===== src/rtl/efb_pkg.sv =====
// Shared MachXO2 EFB definitions: I2C register map, status bits, command codes
// and the Wishbone master state encoding.
package efb_pkg;

  typedef enum logic [1:0] {
    ST_IDLE,
    ST_ACCESS,
    ST_GAP,
    ST_DONE
  } wb_state_t;

  localparam logic [7:0] EFB_I2C_BASE = 8'h40;
  localparam logic [7:0] I2C_CR       = EFB_I2C_BASE + 8'h0;
  localparam logic [7:0] I2C_CMDR     = EFB_I2C_BASE + 8'h1;
  localparam logic [7:0] I2C_BR0      = EFB_I2C_BASE + 8'h2;
  localparam logic [7:0] I2C_BR1      = EFB_I2C_BASE + 8'h3;
  localparam logic [7:0] I2C_TXDR     = EFB_I2C_BASE + 8'h4;
  localparam logic [7:0] I2C_SR       = EFB_I2C_BASE + 8'h5;
  localparam logic [7:0] I2C_GCDR     = EFB_I2C_BASE + 8'h6;
  localparam logic [7:0] I2C_RXDR     = EFB_I2C_BASE + 8'h7;
  localparam logic [7:0] I2C_IRQ      = EFB_I2C_BASE + 8'h8;
  localparam logic [7:0] I2C_IRQEN    = EFB_I2C_BASE + 8'h9;

  localparam int unsigned SR_TIP   = 7;
  localparam int unsigned SR_BUSY  = 6;
  localparam int unsigned SR_RARC  = 5;
  localparam int unsigned SR_SRW   = 4;
  localparam int unsigned SR_ARBL  = 3;
  localparam int unsigned SR_TRRDY = 2;
  localparam int unsigned SR_TROE  = 1;
  localparam int unsigned SR_HGC   = 0;

  localparam logic [7:0] CMD_STA    = 8'h80;
  localparam logic [7:0] CMD_STO    = 8'h40;
  localparam logic [7:0] CMD_RD     = 8'h20;
  localparam logic [7:0] CMD_WR     = 8'h10;
  localparam logic [7:0] CMD_ACK    = 8'h08;
  localparam logic [7:0] CMD_CKSDIS = 8'h04;
  localparam logic [7:0] CMD_STA_WR = 8'h94;

endpackage


===== src/rtl/efb_wb_master.sv =====
// Wishbone classic master for single 8-bit EFB register accesses, with an
// optional masked status-poll mode and a per-access ack timeout.
module efb_wb_master
  import efb_pkg::*;
#(
  parameter int unsigned TIMEOUT_CYCLES = 64,
  parameter int unsigned POLL_GAP       = 8,
  parameter int unsigned MAX_POLLS      = 255
) (
  input  logic       i_clk,
  input  logic       i_reset,
  input  logic       i_begin,
  input  logic       i_writeEnable,
  input  logic       i_poll,
  input  logic [7:0] i_address,
  input  logic [7:0] i_writeData,
  input  logic [7:0] i_pollMask,
  input  logic [7:0] i_pollValue,
  output logic       o_busy,
  output logic       o_done,
  output logic       o_error,
  output logic [7:0] o_readData,
  output logic       wb_cyc_o,
  output logic       wb_stb_o,
  output logic       wb_we_o,
  output logic [7:0] wb_adr_o,
  output logic [7:0] wb_dat_o,
  input  logic [7:0] wb_dat_i,
  input  logic       wb_ack_i
);

  localparam int unsigned TW = $clog2(TIMEOUT_CYCLES + 1);
  localparam int unsigned GW = $clog2(POLL_GAP + 1);
  localparam logic [TW-1:0] T_LAST = TW'(TIMEOUT_CYCLES - 1);
  localparam logic [GW-1:0] G_LAST = GW'(POLL_GAP - 1);
  localparam logic [7:0]    P_LAST = 8'(MAX_POLLS);

  wb_state_t     r_state, w_next;
  logic [7:0]    r_adr, r_dat, r_mask, r_value, r_rdata, r_pcnt;
  logic          r_we, r_poll, r_error;
  logic [TW-1:0] r_tcnt;
  logic [GW-1:0] r_gcnt;
  logic          w_err, w_match;

  assign w_match = ((wb_dat_i ^ r_value) & r_mask) == 8'h00;

  always_comb begin
    w_next = r_state;
    w_err  = 1'b0;
    case (r_state)
      ST_IDLE:   if (i_begin) w_next = ST_ACCESS;
      ST_ACCESS: begin
        if (wb_ack_i) begin
          if (!r_poll || w_match) begin
            w_next = ST_DONE;
          end else if (r_pcnt == P_LAST) begin
            w_next = ST_DONE;
            w_err  = 1'b1;
          end else begin
            w_next = ST_GAP;
          end
        end else if (r_tcnt == T_LAST) begin
          w_next = ST_DONE;
          w_err  = 1'b1;
        end
      end
      ST_GAP:    if (r_gcnt == G_LAST) w_next = ST_ACCESS;
      ST_DONE:   w_next = ST_IDLE;
      default:   w_next = ST_IDLE;
    endcase
  end

  always_ff @(posedge i_clk) begin
    if (i_reset) begin
      r_state <= ST_IDLE;
      r_adr   <= '0;
      r_dat   <= '0;
      r_we    <= 1'b0;
      r_poll  <= 1'b0;
      r_mask  <= '0;
      r_value <= '0;
      r_rdata <= '0;
      r_pcnt  <= '0;
      r_tcnt  <= '0;
      r_gcnt  <= '0;
      r_error <= 1'b0;
    end else begin
      r_state <= w_next;
      r_error <= w_err;
      case (r_state)
        ST_IDLE: begin
          if (i_begin) begin
            r_adr   <= i_address;
            r_dat   <= i_writeData;
            r_we    <= i_writeEnable & ~i_poll;
            r_poll  <= i_poll;
            r_mask  <= i_pollMask;
            r_value <= i_pollValue;
          end
          r_pcnt <= 8'd1;
          r_tcnt <= '0;
        end
        ST_ACCESS: begin
          r_tcnt <= r_tcnt + 1'b1;
          r_gcnt <= '0;
          if (wb_ack_i && !r_we) r_rdata <= wb_dat_i;
        end
        ST_GAP: begin
          r_gcnt <= r_gcnt + 1'b1;
          // each re-entry into ACCESS is a new read with a fresh timeout
          if (r_gcnt == G_LAST) begin
            r_tcnt <= '0;
            r_pcnt <= r_pcnt + 8'd1;
          end
        end
        default: ;
      endcase
    end
  end

  assign wb_cyc_o   = (r_state == ST_ACCESS);
  assign wb_stb_o   = (r_state == ST_ACCESS);
  assign wb_we_o    = r_we;
  assign wb_adr_o   = r_adr;
  assign wb_dat_o   = r_dat;
  assign o_busy     = (r_state != ST_IDLE);
  assign o_done     = (r_state == ST_DONE);
  assign o_error    = (r_state == ST_DONE) && r_error;
  assign o_readData = r_rdata;

endmodule


===== config.mk =====
export PLATFORM = ihp-sg13g2
export DESIGN_NAME = efb_wb_master
export DESIGN_NICKNAME = d
export VERILOG_FILES = /design/src/rtl/efb_pkg.sv /design/src/rtl/efb_wb_master.sv
export SDC_FILE = /design/constraint.sdc
export NUM_CORES = 1
export LEC_CHECK = 0
export ABC_CLOCK_PERIOD_IN_PS = 1050
export BUFFER_PORTS_ARGS = -buffer_cell sg13g2_buf_2
export CAP_MARGIN = 20
export CORE_MARGIN = 25
export CORE_UTILIZATION = 49
export CTS_CLUSTER_DIAMETER = 60
export DETAILED_ROUTE_END_ITERATION = 6
export HOLD_SLACK_MARGIN = 0.12
export PLACE_DENSITY = 0.77
export SYNTH_ARGS = -nofsm -noshare
export SYNTH_HDL_FRONTEND = slang
export SYNTH_SLANG_ARGS = --single-unit
export TNS_END_PERCENT = 5

===== constraint.sdc =====
create_clock -name i_clk -period 1.05 [get_ports i_clk]
set_input_delay 0 -clock i_clk [delete_from_list [all_inputs] [get_ports i_clk]]
set_output_delay 0 -clock i_clk [all_outputs]
set_load 0.01 [all_outputs]

Word-level counts from Yosys, hierarchy flattened

Index checks and enable logic that the tools add are counted.

Flip-flop bits (word level): 64
Latch bits: 0
Memory bits (writable): 0
Memory bits (read-only): 0
Input port bits: 46
Output and inout bits: 30
Logic and storage cells: 62
Memories: 0

Add/subtract/negate cells: 3
Multiply operators: 0
Divide/modulo/power cells: 0
$lt $le $gt $ge: 0
Equal/unequal tests: 9
Shift-type cells: 0
Muxes and demuxes: 16
Bitwise operators: 5
Reductions and logical operators: 17

Operator list:

| cell                  | number |
|---|---|
| $pmux W7 S3           | 1 |
| $pmux W8 S2           | 1 |
| $add A8 B1 Y8 const B | 1 |
| $and A8 B8 Y8         | 1 |
| $eq A8 B8 Y1 const B  | 1 |
| $logic_not A8 Y1      | 1 |
| $mux W2               | 4 |
| $mux W8               | 1 |
| $pmux W2 S4           | 1 |
| $pmux W4 S2           | 1 |
| $reduce_and A2 Y1     | 4 |
| $xor A8 B8 Y8         | 1 |
| $add A7 B1 Y7 const B | 1 |
| $eq A7 B6 Y1 const B  | 1 |
| $mux W7               | 1 |
| $mux W1               | 6 |
| $reduce_bool A2 Y1    | 3 |
| $add A4 B1 Y4 const B | 1 |
| $eq A2 B2 Y1 const B  | 2 |
| $eq A4 B3 Y1 const B  | 1 |
| $ne A2 B2 Y1 const B  | 2 |
| $ne A3 B1 Y1 const B  | 1 |
| $reduce_and A3 Y1     | 1 |
| $reduce_bool A3 Y1    | 1 |
| other kinds (8)       | 11 |

Longest topological paths before layout

Gate-level depths: netlist (run 1).

Word-level depth: 7
Mapped depth: 7
Gate-level depth less buffers: 5

Least setup slack after synthesis (run 1)

Ideal clock, no wire load.

Path kind: reg-to-reg
Start point: register r_gcnt[0]
End point: register r_pcnt[2]
Library setup time: 0.122 ns
Data arrival time: 0.920 ns
Required time: 0.928 ns
Slack: 0.008 ns
Cell stages (with the launch flop): 5
Path buffers: 0
Clock period less this slack: 1.042 ns
Cell sequence: dfrbpq_1 -> nand3_1 -> o21ai_1 -> and4_1 -> mux2_1

Word-level cells in the longest chain between the ends: 3

RTL lines:

| item                        | line                 | RTL |
|---|---|---|
| start: declaration          | efb_wb_master.sv:42  | `logic [GW-1:0] r_gcnt;` |
| start signal: assignment    | efb_wb_master.sv:109 | `r_gcnt <= r_gcnt + 1'b1;` |
| $eq A4 B3 Y1                | efb_wb_master.sv:111 | `if (r_gcnt == G_LAST) begin` |
| $ne A2 B2 Y1 (no line)      | -                    |  |
| $reduce_and A2 Y1 (no line) | -                    |  |
| end signal: assignment      | efb_wb_master.sv:113 | `r_pcnt <= r_pcnt + 8'd1;` |
| end: declaration            | efb_wb_master.sv:39  | `logic [7:0] r_adr, r_dat, r_mask, r_value, r_rdata, r_pcnt;` |

No other way between the ends.
A chain may end at the register's enable or synchronous reset.

Worst setup path in the final report (run 1)

Start point: register r_pcnt[2]
End point: register r_pcnt[6]

Word-level cells in the longest chain between the ends: 3

RTL lines:

| item          | line                 | RTL |
|---|---|---|
| $add A8 B1 Y8 | efb_wb_master.sv:113 |  |
| $mux W8       | efb_wb_master.sv:111 |  |
| $pmux W8 S2   | efb_wb_master.sv:90  | `case (r_state)` |

No other way between the ends. The select of a mux whose other input is x is not followed.

==> metrics.md, run 1 <==
| Metric | Value |
|---|---|
| Max Buffers Root-to-Sink | `2` |
| Die height | `between 150 and 200 um` |
| Hold_sp | `i_pollValue[4]` |
| Worst-path clk slew | `30 ps` |
| Worst slew pin tran | `237 ps` |
| Remaining Overflow, GRT | `0` |
| Peak VDD IR | `around 6700 uV` |
| Mapped Avg Cell Area | `15.9 sq um` |
| TAP cells | `0` |
| WHS | `216 ps` |
| Unrepaired setup endpoints after global routing | `yes` |
| Initial antenna violation count | `0` |
| Worst R2R Start | `r_pcnt[2]` |
| Crit. End Element | `register` |
| Clock H-tree levels | `4` |
| DPL Wire Length | `around 10 mm` |
| Gr usage total | `7.47%` |
| Violations in the final reports | `fanout limit` |
| Post-route antenna net violation count | `0` |
| #FFs+latches synth | `64` |
| TritonCTS Buffers | `17` |
| Final Max Tran Viols | `0` |
| Port bufs | `75` |
| FF-to-FF setup slack | `30 ps` |
| Core Rows | `28` |
| Final worst setup slack | `between 20 and 30 ps` |
| WP data required | `1230 ps` |
| Pin count of the biggest net entering global routing | `17` |
| Worst Skew | `7.77 ps` |
| CTS tree | `done` |
| Critical path fanouts, max | `4` |
| Clock insertion delay at the later pin of the skew report | `around 330 ps` |
| Initial Util | `51.0%` |
| WS Path Type | `register to register` |
| Core area | `0.0115 sq mm` |
| CP cell instances | `and4_1 -> buf_2 -> and2_1 -> a21oi_1 -> nor3_1` |
| Status | `finished, violations left` |
| Total number of yosys warnings | `1` |
| Final std cells w/o fill | `between 500 and 600` |
| Post-Place Setup Slack | `17.1 ps` |
| Power density cells | `approximately 700 mW/mm^2` |
| Final WL | `~14 mm` |
| Synth Cell Area | `0.00586 sq mm` |
| Share of cells above drive strength 1 | `about 20%` |
| DP Cell Count | `534` |
| Seq/Total Area, Yosys | `53.5%` |
| Area grow syn2layout | `43.7%` |
| Post-synthesis cell count | `approximately 370` |
| Slowest cell on crit path | `dfrbpq_1` |
| Area contributors post-synth | `dfrbpq_1 (54%), nand2_1 (12%), a21oi_1 (11%)` |
| CP delay by family, top | `simple AND/OR/NAND/NOR gates` |
| Layout net count | `644` |
| R2R cell count | `5` |
| Bufs and invs on worst path | `1` |
| Final setup viols | `0` |
| Global routing Metal2 resource utilization | `20.2%` |
| DRT Pass-1 Iters | `4` |
| Setup Buffers After CTS | `0` |
| Die X-Extent | `159 um` |
| F_max | `978 MHz` |
| Clock Sinks | `64` |
| Relative slew slack | `90.6%` |
| Hold crit path type | `input port to register` |
| Die ar. | `between 0.02 and 0.03 sq mm` |
| Synth cell types | `30` |
| Final period utilization | `between 90% and 100%` |
| Worst Hold End | `r_value[4]` |
| Worst reg2reg path endpoint | `r_pcnt[6]` |
| Hold Vio Cnt, Final | `0` |
| Synth top area share | `53.5%` |
| Drc violations | `0` |
| # diodes | `0` |
| GR Util Metal3 | `10.8%` |
| Slowest stage delay, CP | `210 ps` |
| Max-fanout violation count | `1` |
| Critical Path AT | `~1200 ps` |
| Yosys top cell by area | `dfrbpq_1` |
| CP startpoint kind | `register` |
| Vias in the first global route | `3288` |
| Fin crit period | `1020 ps` |
| Placer Congestion | `0.521` |
| Metal4 Use GR | `0%` |
| Clock root buffer | `buf_4` |
| Grt peak-use layer | `Metal2` |
| Routed vias | `between 3k and 4k` |
| First-pass GRT wire length | `21.6 mm` |
| DR iter-0 viols | `215` |
| # Max-Cap Violations | `0` |
| P_leak | `250 nW` |
| Per-cell routed wire length | `23.3 um` |
| IO Count | `76` |
| Worst Hold Path Cells | `4` |
| Via/cell ratio | `5.46` |
-- logic make-up (layout without fill, tap and decap cells) --
family,Yosys count,after routing,synth area share [%]
AO/OA/AOI/OAI,92,92,14.7
XOR/XNOR,8,8,1.98
buffers and inverters,38,203,5.02
flip-flops,64,64,53.5
multiplexers,6,6,1.86
other,1,64,0.124
AND/OR/NAND/NOR,159,159,22.8
-- cells in the mapped netlist (all sizes together) --
master / n
and2: 9
nand2b: 5
a22oi: 7
a21o: 3
and3: 3
nor3: 7
and4: 4
tiehi: 1
nor2b: 2
nand3: 9
nand2: 95
or3: 1
dfrbpq: 64
nand4: 7
or2: 3
a221oi: 1
nor4: 2
inv: 15
mux2: 6
nor2: 9
a21oi: 71
o21ai: 10
xor2: 8
buf: 23
nand3b: 3
-- through the flow --
stage          power, mW  util [%]  instance area, sq um  TNS, ps
2_1_floorplan       3.76         -                  6320        0
3_3_place_gp        3.97      62.7                  7200        0
3_5_place_dp        3.98      62.7                  7200        0
4_1_cts             5.90      72.7                  8340        0
5_1_grt             6.12      73.3                  8420     -534
6_report            5.90      73.3                  8420        0
-- area by class of cell --
cell class | count | area, sq um
clock buffer | 17 | 392
fill | 521 | 3060
inverter | 15 | 83.5
multi-input combinational | 265 | 2440
sequential | 64 | 3140
tie | 64 | 464
timing repair buffer | 171 | 1900
-- registers in the layout, indices dropped and copies added, names as in the netlist --
register,count
r_poll,1
r_value,8
r_error,1
wb_adr_o,8
r_mask,8
r_gcnt,4
wb_we_o,1
o_readData,8
r_pcnt,8
r_tcnt,7
r_state,2
wb_dat_o,8
-- worst register-to-register path, delay by kind of cell (launching register included) --
kind	cells	stage delay [ps]
buffers and inverters	1	120
flip-flops	1	210
AO/OA/AOI/OAI	1	80
AND/OR/NAND/NOR	3	460
-- cells in the final DEF (no fill, tap or decap), types with 7 or more instances in the layout --
cell type,count
buf_1,33
dlygate4sd3_1,45
a22oi_1,7
o21ai_1,10
buf_2,85
inv_1,14
a21oi_1,71
nor2_1,8
xor2_1,8
nand2_1,94
tiehi,64
nand4_1,7
nand3_1,9
and2_1,9
dfrbpq_1,60
buf_8,20
-- worst max path at each step --
stage / start / to / slack (ps) / cells after the start
floorplan: r_gcnt[0] / r_pcnt[2] / 8 / 4
CTS: r_pcnt[2] / r_error / 4 / 4
finish: r_pcnt[2] / r_pcnt[6] / 30 / 5
detailed placement: r_pcnt[2] / r_error / 20 / 4
global placement: r_pcnt[2] / r_pcnt[7] / 50 / 5
global route: r_gcnt[0] / r_pcnt[6] / -110 / 4
-- layer usage --
metal	up-vias	wire length, um
Metal4	0	656
Metal5	-	0
Metal1	1688	-
Metal2	1449	7740
Metal3	116	5500
-- where the power goes --
part           internal, mW  total [mW]  switching [mW]
clock network          1.15        1.80           0.658
logic                 0.308       0.618           0.310
registers              3.44        3.48          0.0418
total                  4.89        5.90            1.01
-- what timing repair did --
| action | in CTS | in global routing |
|---|---|---|
| gates resized for setup | 7 | 14 |
| gates cloned | 0 | 0 |
| setup endpoints to repair | 4 | 23 |
| hold buffers | 45 | 0 |
| endpoints found under the hold margin | 54 | 0 |
| pin swaps | 0 | 11 |
Note: power is estimated with default switching activity, not from simulation.
==> inputs of run 2 (changes only) <==
Settings changed: ABC_AREA set to 1, MAX_ROUTING_LAYER set to Metal4, PLACE_DENSITY 0.77 to 0.78.
==> metrics.md, run 2 <==
| Metric | Value |
|---|---|
| WHS | `246 ps (+29.2 ps)` |
| IO Count | `76 (unchanged)` |
| Critical path fanouts, max | `3 (-1)` |
| Per-cell routed wire length | `22.3 um (-4.4%)` |
| Metal3 WL | `5.09 mm (-7.4%)` |
| Post-Place Setup Slack | `28.4 ps (+11.3 ps)` |
| Peak VDD IR | `21200 uV (+210%)` |
| Comb pwr share | `19.5% (+9.0 points)` |
| Violations in the final reports | `fanout limit` |
| Overall Power | `7.12 mW (+21%)` |
| Final setup viols | `0 (unchanged)` |
| Post-layout util | `74.4% (+1.1 points)` |
| Unrepaired setup endpoints after global routing | `yes` |
| Sequential Power Share | `55.3% (-3.7 points)` |
| DR WL Metal4 | `462 um (-30%)` |
| First-pass GRT wire length | `19.6 mm (-9.3%)` |
| Setup_tns | `0 ps (unchanged)` |
| Clock insertion delay at the later pin of the skew report | `330 ps (about the same)` |
| Critical Path AT | `1250 ps (+50 ps)` |
| Max-fanout violation count | `1 (unchanged)` |
| F_max | `955 MHz (-2.3%)` |
| CTS tree | `done` |
| DP Cell Count | `504 (-5.6%)` |
| Vias in the first global route | `2990 (-9.1%)` |
| Worst Hold Path Cells | `4 (unchanged)` |
| Worst slew pin tran | `208 ps (-28.5 ps)` |
| Core Rows | `27 (-3.6%)` |
| Most common cell on crit path | `nand2_2` |
| Slowest stage delay, CP | `190 ps (-20 ps)` |
| CP cell instances | `nand3_1 -> nor3_2 -> nand2_2 -> inv_2 -> nand2_2 -> buf_1 -> a21oi_2 -> nor3_1` |
| Die ar. | `0.0245 sq mm (-3.6%)` |
| Metal4 Use GR | `0.113% (+0.11 points)` |
| Final Max Tran Viols | `0 (unchanged)` |
| Sw Share | `22.3% (+5.2 points)` |
| Pin count of the biggest net entering global routing | `17 (unchanged)` |
| Synth top area share | `56.4% (+2.9 points)` |
| Mapped Avg Cell Area | `15.7 sq um (-1.4%)` |
| Gr usage total | `10.1% (+2.6 points)` |
| TAP cells | `0 (unchanged)` |
| Max Buffers Root-to-Sink | `2 (unchanged)` |
| DRT Pass-1 Iters | `4 (unchanged)` |
| Die height | `156 um (-1.8%)` |
| Die X-Extent | `156 um (-1.8%)` |
| Top-count cell post-synth | `dfrbpq_1` |
| Worst Hold End | `wb_we_o` |
| GR Util Metal3 | `10.1% (-0.68 points)` |
| Synth cell types | `28 (-6.7%)` |
| Power Internal | `5.54 mW (+13%)` |
| # diodes | `0 (unchanged)` |
| Relative slew slack | `91.7% (+1.1 points)` |
| Post-synth top cells | `dfrbpq_1 (64), a21oi_1 (59), inv_1 (55)` |
| Final std cells w/o fill | `571 (-4.2%)` |
| Layout net count | `619 (-3.9%)` |
| Most common cell after layout, fill and taps aside | `buf_2` |
| Via/cell ratio | `5.24 (-4.0%)` |
| Remaining Overflow, GRT | `0 (unchanged)` |
| Status | `finished, violations left` |
| Drc violations | `0 (unchanged)` |
| Clock share of power | `25.2% (-5.4 points)` |
| Slowest cell on crit path | `dfrbpq_2` |
| Initial antenna violation count | `0 (unchanged)` |
| Share of cells above drive strength 1 | `24.7% (+4.6 points)` |
| Synth Cell Area | `0.00556 sq mm (-5.2%)` |
| Finished layout cell area | `0.00802 sq mm (-4.7%)` |
| Fin crit period | `1050 ps (+24.3 ps)` |
| Routed vias | `2992 (-8.0%)` |
| Hold Vio Cnt, Final | `0 (unchanged)` |
| #FFs+latches synth | `64 (unchanged)` |
| WS Path Type | `register to register` |
| Placer Congestion | `0.688 (+32%)` |
| R2R cell count | `8 (+3)` |
| Clock root buffer | `buf_4` |
| Crit. End Element | `register` |
| TritonCTS Buffers | `17 (unchanged)` |
| DR iter-0 viols | `226 (+5.1%)` |
| Clock H-tree levels | `4 (unchanged)` |
| Final worst setup slack | `2.98 ps (-24.3 ps)` |
| Wl on Metal2 | `7.17 mm (-7.3%)` |
| Seq/Total Area, Yosys | `56.4% (+2.9 points)` |
| Hold crit path type | `input port to register` |
| Switching power | `1.59 mW (+57%)` |
| Yosys top cell by area | `dfrbpq_1` |
| Worst-path clk slew | `30 ps (about the same)` |
| Worst reg2reg path endpoint | `r_pcnt[6]` |
| FF-to-FF setup slack | `3 ps (-20 ps)` |
| Area post-placement | `0.00679 sq mm (-5.6%)` |
| Worst Skew | `5.78 ps (-1.99 ps)` |
| Area contributors post-synth | `dfrbpq_1 (56%), a21oi_1 (9.6%), o21ai_1 (7.2%)` |
| Grt peak-use layer | `Metal2` |
| Post-route antenna net violation count | `0 (unchanged)` |
| P_leak | `234 nW (-6.4%)` |
| Port bufs | `75 (unchanged)` |
| Total number of yosys warnings | `1 (unchanged)` |
| Initial Util | `51.5% (+0.52 points)` |
| Final WL | `12.7 mm (-8.4%)` |
| Worst R2R Start | `r_pcnt[0]` |
| WP data required | `1250 ps (+20 ps)` |
| Post-synthesis cell count | `354 (-3.8%)` |
| Clock Sinks | `64 (unchanged)` |
| Hold_sp | `i_writeEnable` |
| Area grow syn2layout | `44.4%` |
| Most frequent cells in the layout | `buf_2 (84), tiehi (64), a21oi_1 (58), dfrbpq_1 (58), inv_1 (55)` |
| Core area | `0.0108 sq mm (-6.1%)` |
| Final period utilization | `99.7% (+2.3 points)` |
| Global routing Metal2 resource utilization | `20.0% (-0.14 points)` |
| Power density cells | `888 mW/mm^2 (+27%)` |
| CP startpoint kind | `register` |
| Post-synth top flop | `dfrbpq_1` |
| DPL Wire Length | `8.59 mm (-14%)` |
| # Max-Cap Violations | `0 (unchanged)` |
-- run 2: changes by cell type after synthesis, sizes merged, moves of 7 or more --
cell | before | now
and2 | 9 | 2
nor3 | 7 | 15
o21ai | 10 | 44
inv | 15 | 60
nor2 | 9 | 27
nor2b | 2 | 10
a21oi | 71 | 59
nand2 | 95 | 36
buf | 23 | 16
-- run 2: what timing repair did --
| item | CTS | global route |
|---|---|---|
| gates resized for setup | 0 | 20 |
| endpoints found under the hold margin | 58 | 0 |
| setup buffers | 0 | 5 |
| endpoints found under the setup margin | 0 | 45 |
| hold buffers | 45 | 0 |
-- run 2: worst max-delay path by stage --
stage	from	end	slack, ps
6_report	r_pcnt[0]	r_pcnt[6]	3
3_5_place_dp	r_pcnt[0]	r_error	30
5_1_grt	r_pcnt[0]	r_pcnt[7]	-80
4_1_cts	r_pcnt[0]	r_error	20
3_3_place_gp	r_pcnt[0]	r_error	60
2_1_floorplan	r_state[0]	o_readData[6]	100
-- run 2: power by group through the flow --
stage	clock network [mW]	logic [mW]	registers, mW
after floorplan	0	0.697	3.97
after global placement	0	1.17	3.94
after detailed placement	0	1.20	3.95
after CTS	1.83	1.31	3.92
after global routing	1.94	1.55	3.96
final	1.80	1.39	3.94
-- run 2: layout make-up --
cell class                      instances  area, sq um
Sequential cell                        64         3150
Multi-Input combinational cell        213         1980
Inverter                               60          339
Timing Repair Buffer                  153         1700
Fill cell                             468         2760
Tie cell                               64          464
Clock buffer                           17          392
-- run 2: worst max-delay path: cells and delay by family, from the launching register on --
kind | cells | cell delay [ps]
buffers and inverters | 2 | 140
AOI/OAI and AO/OA | 1 | 60
and+or+nand+nor | 5 | 540
DFF | 1 | 190
-- run 2: routing by layer --
metal / part of all wire [%] / up-vias
Metal5: 0 / -
Metal4: 3.6 / 0
Metal3: 40 / 99
Metal2: 56 / 1326
Metal1: - / 1567
-- run 2: cells by family after synthesis --
kind of cell,after synthesis,synth area share (%)
AO/OA/AOI/OAI,105,17.2
XOR/XNOR,3,0.784
buffers and inverters,76,8.72
flip-flops,64,56.4
other,1,0.131
AND/OR/NAND/NOR,105,16.7
==> inputs of run 3 (changes only) <==
Settings changed: CELL_PAD_IN_SITES_DETAIL_PLACEMENT set to 1, CELL_PAD_IN_SITES_GLOBAL_PLACEMENT set to 1, CORE_UTILIZATION 49 to 38, PLACE_DENSITY 0.78 to 0.77.
==> metrics.md, run 3 (same netlist as run 2, synthesis figures left out) <==
| Metric | Value |
|---|---|
| Worst-path clk slew | `30 ps (about the same)` |
| Sw Share | `22.8% (+0.57 points)` |
| Vias in the first global route | `3143 (+5.1%)` |
| # Max-Cap Violations | `0 (unchanged)` |
| TAP cells | `0 (unchanged)` |
| Slowest stage delay, CP | `190 ps (about the same)` |
| # diodes | `0 (unchanged)` |
| Max Buffers Root-to-Sink | `2 (unchanged)` |
| Critical Path AT | `1300 ps (+50 ps)` |
| Core area | `0.0141 sq mm (+30%)` |
| CTS tree | `done` |
| Violations in the final reports | `fanout limit, setup timing` |
| Worst Skew | `3.67 ps (-2.11 ps)` |
| Hold Vio Cnt, Final | `0 (unchanged)` |
| Port bufs | `75 (unchanged)` |
| Unrepaired setup endpoints after global routing | `yes` |
| Slowest cell on crit path | `dfrbpq_2` |
| Clock insertion delay at the later pin of the skew report | `330 ps (about the same)` |
| WS Path Type | `register to register` |
| Final WL | `13.7 mm (+7.6%)` |
| Fillers | `979 (+110%)` |
| Peak VDD IR | `16700 uV (-21%)` |
| Core Rows | `31 (+15%)` |
| Pin count of the biggest net entering global routing | `17 (unchanged)` |
| DPL Wire Length | `9.79 mm (+14%)` |
| Die X-Extent | `171 um (+9.2%)` |
| Drc violations | `0 (unchanged)` |
| Fin crit period | `1090 ps (+45.8 ps)` |
| CP startpoint kind | `register` |
| DR iter-0 viols | `114 (-50%)` |
| Setup_tns | `-56.8 ps (-56.8 ps)` |
| Routed vias | `2907 (-2.8%)` |
| Status | `finished, violations left` |
| DRT Pass-1 Iters | `4 (unchanged)` |
| Final period utilization | `104% (+4.4 points)` |
| WP data required | `1260 ps (about the same)` |
| Gr usage total | `8.98% (-1.1 points)` |
| Grt peak-use layer | `Metal2` |
| Die ar. | `0.0292 sq mm (+19%)` |
| FF-to-FF setup slack | `-40 ps (-50 ps)` |
| F_max | `915 MHz (-4.2%)` |
| Comb pwr share | `20.0% (+0.5 points)` |
| Remaining Overflow, GRT | `0 (unchanged)` |
| P_leak | `366 nW (+56%)` |
| First-pass GRT wire length | `21.1 mm (+7.8%)` |
| Critical path fanouts, max | `3 (unchanged)` |
| Final worst setup slack | `-42.8 ps (-45.8 ps)` |
| Share of cells above drive strength 1 | `25.6% (+0.91 points)` |
| Most common cell after layout, fill and taps aside | `buf_2` |
| Clock H-tree levels | `4 (unchanged)` |
| Sequential Power Share | `54.7% (-0.6 points)` |
| Global routing Metal2 resource utilization | `17.5% (-2.5 points)` |
| Max-fanout violation count | `1 (unchanged)` |
| Per-cell routed wire length | `23.7 um (+6.3%)` |
| Hold crit path type | `input port to register` |
| Hold_sp | `i_writeData[5]` |
| IO Count | `76 (unchanged)` |
| TritonCTS Buffers | `17 (unchanged)` |
| Worst Hold End | `wb_dat_o[5]` |
| Worst reg2reg path endpoint | `r_pcnt[7]` |
| R2R cell count | `7 (-1)` |
| Initial antenna violation count | `0 (unchanged)` |
| Die height | `171 um (+9.2%)` |
| Worst R2R Start | `r_pcnt[0]` |
| Clock Sinks | `64 (unchanged)` |
| Clock root buffer | `buf_4` |
| Clock share of power | `25.3% (about the same)` |
| Most frequent cells in the layout | `buf_2 (86), tiehi (64), a21oi_1 (58), dfrbpq_1 (58), inv_1 (55)` |
| Post-route antenna net violation count | `0 (unchanged)` |
| CP cell instances | `nand3_1 -> nor3_2 -> buf_1 -> nand4_1 -> buf_1 -> a21oi_2 -> nor3_2` |
| Switching power | `1.65 mW (+3.7%)` |
| Power density cells | `889 mW/mm^2 (+0.13%)` |
| Via/cell ratio | `5.03 (-4.0%)` |
| Relative slew slack | `91.6% (about the same)` |
| Final setup viols | `3 (+3)` |
| Power Internal | `5.56 mW (+0.40%)` |
| GR Util Metal3 | `9.31% (-0.80 points)` |
| Crit. End Element | `register` |
| Area grow syn2layout | `45.9%` |
| Placer Congestion | `0.680 (-1.1%)` |
| Layout net count | `626 (+1.1%)` |
| Final Max Tran Viols | `0 (unchanged)` |
| Metal4 Use GR | `0.0312% (-0.082 points)` |
| Initial Util | `39.5% (-12 points)` |
| Worst Hold Path Cells | `4 (unchanged)` |
| Post-layout util | `57.6% (-17 points)` |
| Worst slew pin tran | `210 ps (+2.11 ps)` |
[run 3: cell count changes in the layout (fill, tap and decap cells not counted), sizes merged]
cell,change
buf,+7
[run 3: stage by stage]
stage               power [mW]  hold slack, ps  setup WS (ps)  instance area (sq um)  instances
finish                    7.20             241          -42.8                   8100        578
global route              7.54             233           -120                   8100        578
CTS                       7.18             220          -12.9                   7950        569
detailed placement        5.24             198          -1.23                   6820        507
global placement          5.17             192           52.1                   6820        507
floorplan                 4.66             123            101                   6010        417
[run 3: timing repair]
item                       in CTS  in global routing
setup endpoints to repair       5                 47
pin swaps                       0                  6
gates resized for setup         1                 22
setup buffers                   0                  9
hold buffers                   45                  0
hold endpoints to repair       59                  0
[run 3: final cells by class]
type | count | area (sq um) | share of cell area [%]
inverters | 60 | 343 | 4.23
tie cells | 64 | 464 | 5.73
multi-input cells | 213 | 2000 | 24.6
flip-flops and latches | 64 | 3150 | 38.8
clock buffers | 17 | 392 | 4.84
repair buffers | 160 | 1760 | 21.7
[run 3: how the worst max path moves through the flow]
stage,from,end,slack [ps]
final,r_pcnt[0],r_pcnt[7],-40
after global routing,r_pcnt[0],r_pcnt[7],-120
after CTS,r_pcnt[0],r_error,-10
after detailed placement,r_state[1],r_state[1],-1
after global placement,r_pcnt[0],r_state[0],50
after floorplan,r_state[0],o_readData[6],100
[run 3: power groups by stage]
stage / Sequential [mW] / Combinational [mW] / Clock, mW
floorplan: 3.97 / 0.697 / 0
global placement: 3.95 / 1.22 / 0
detailed placement: 3.97 / 1.27 / 0
CTS: 3.93 / 1.39 / 1.86
global route: 3.97 / 1.61 / 1.97
finish: 3.94 / 1.44 / 1.82
[run 3: critical path, delay by kind of cell, from the launching register on]
| family | cells | cell delay (ps) |
|---|---|---|
| flops | 1 | 190 |
| simple gates | 4 | 490 |
| buf+inv | 2 | 220 |
| compound gates | 1 | 70 |
[run 3: metal layers]
layer	routed length [um]	up-vias
Metal3	5580	29
Metal5	0	-
Metal2	7930	1293
Metal4	177	0
Metal1	-	1585
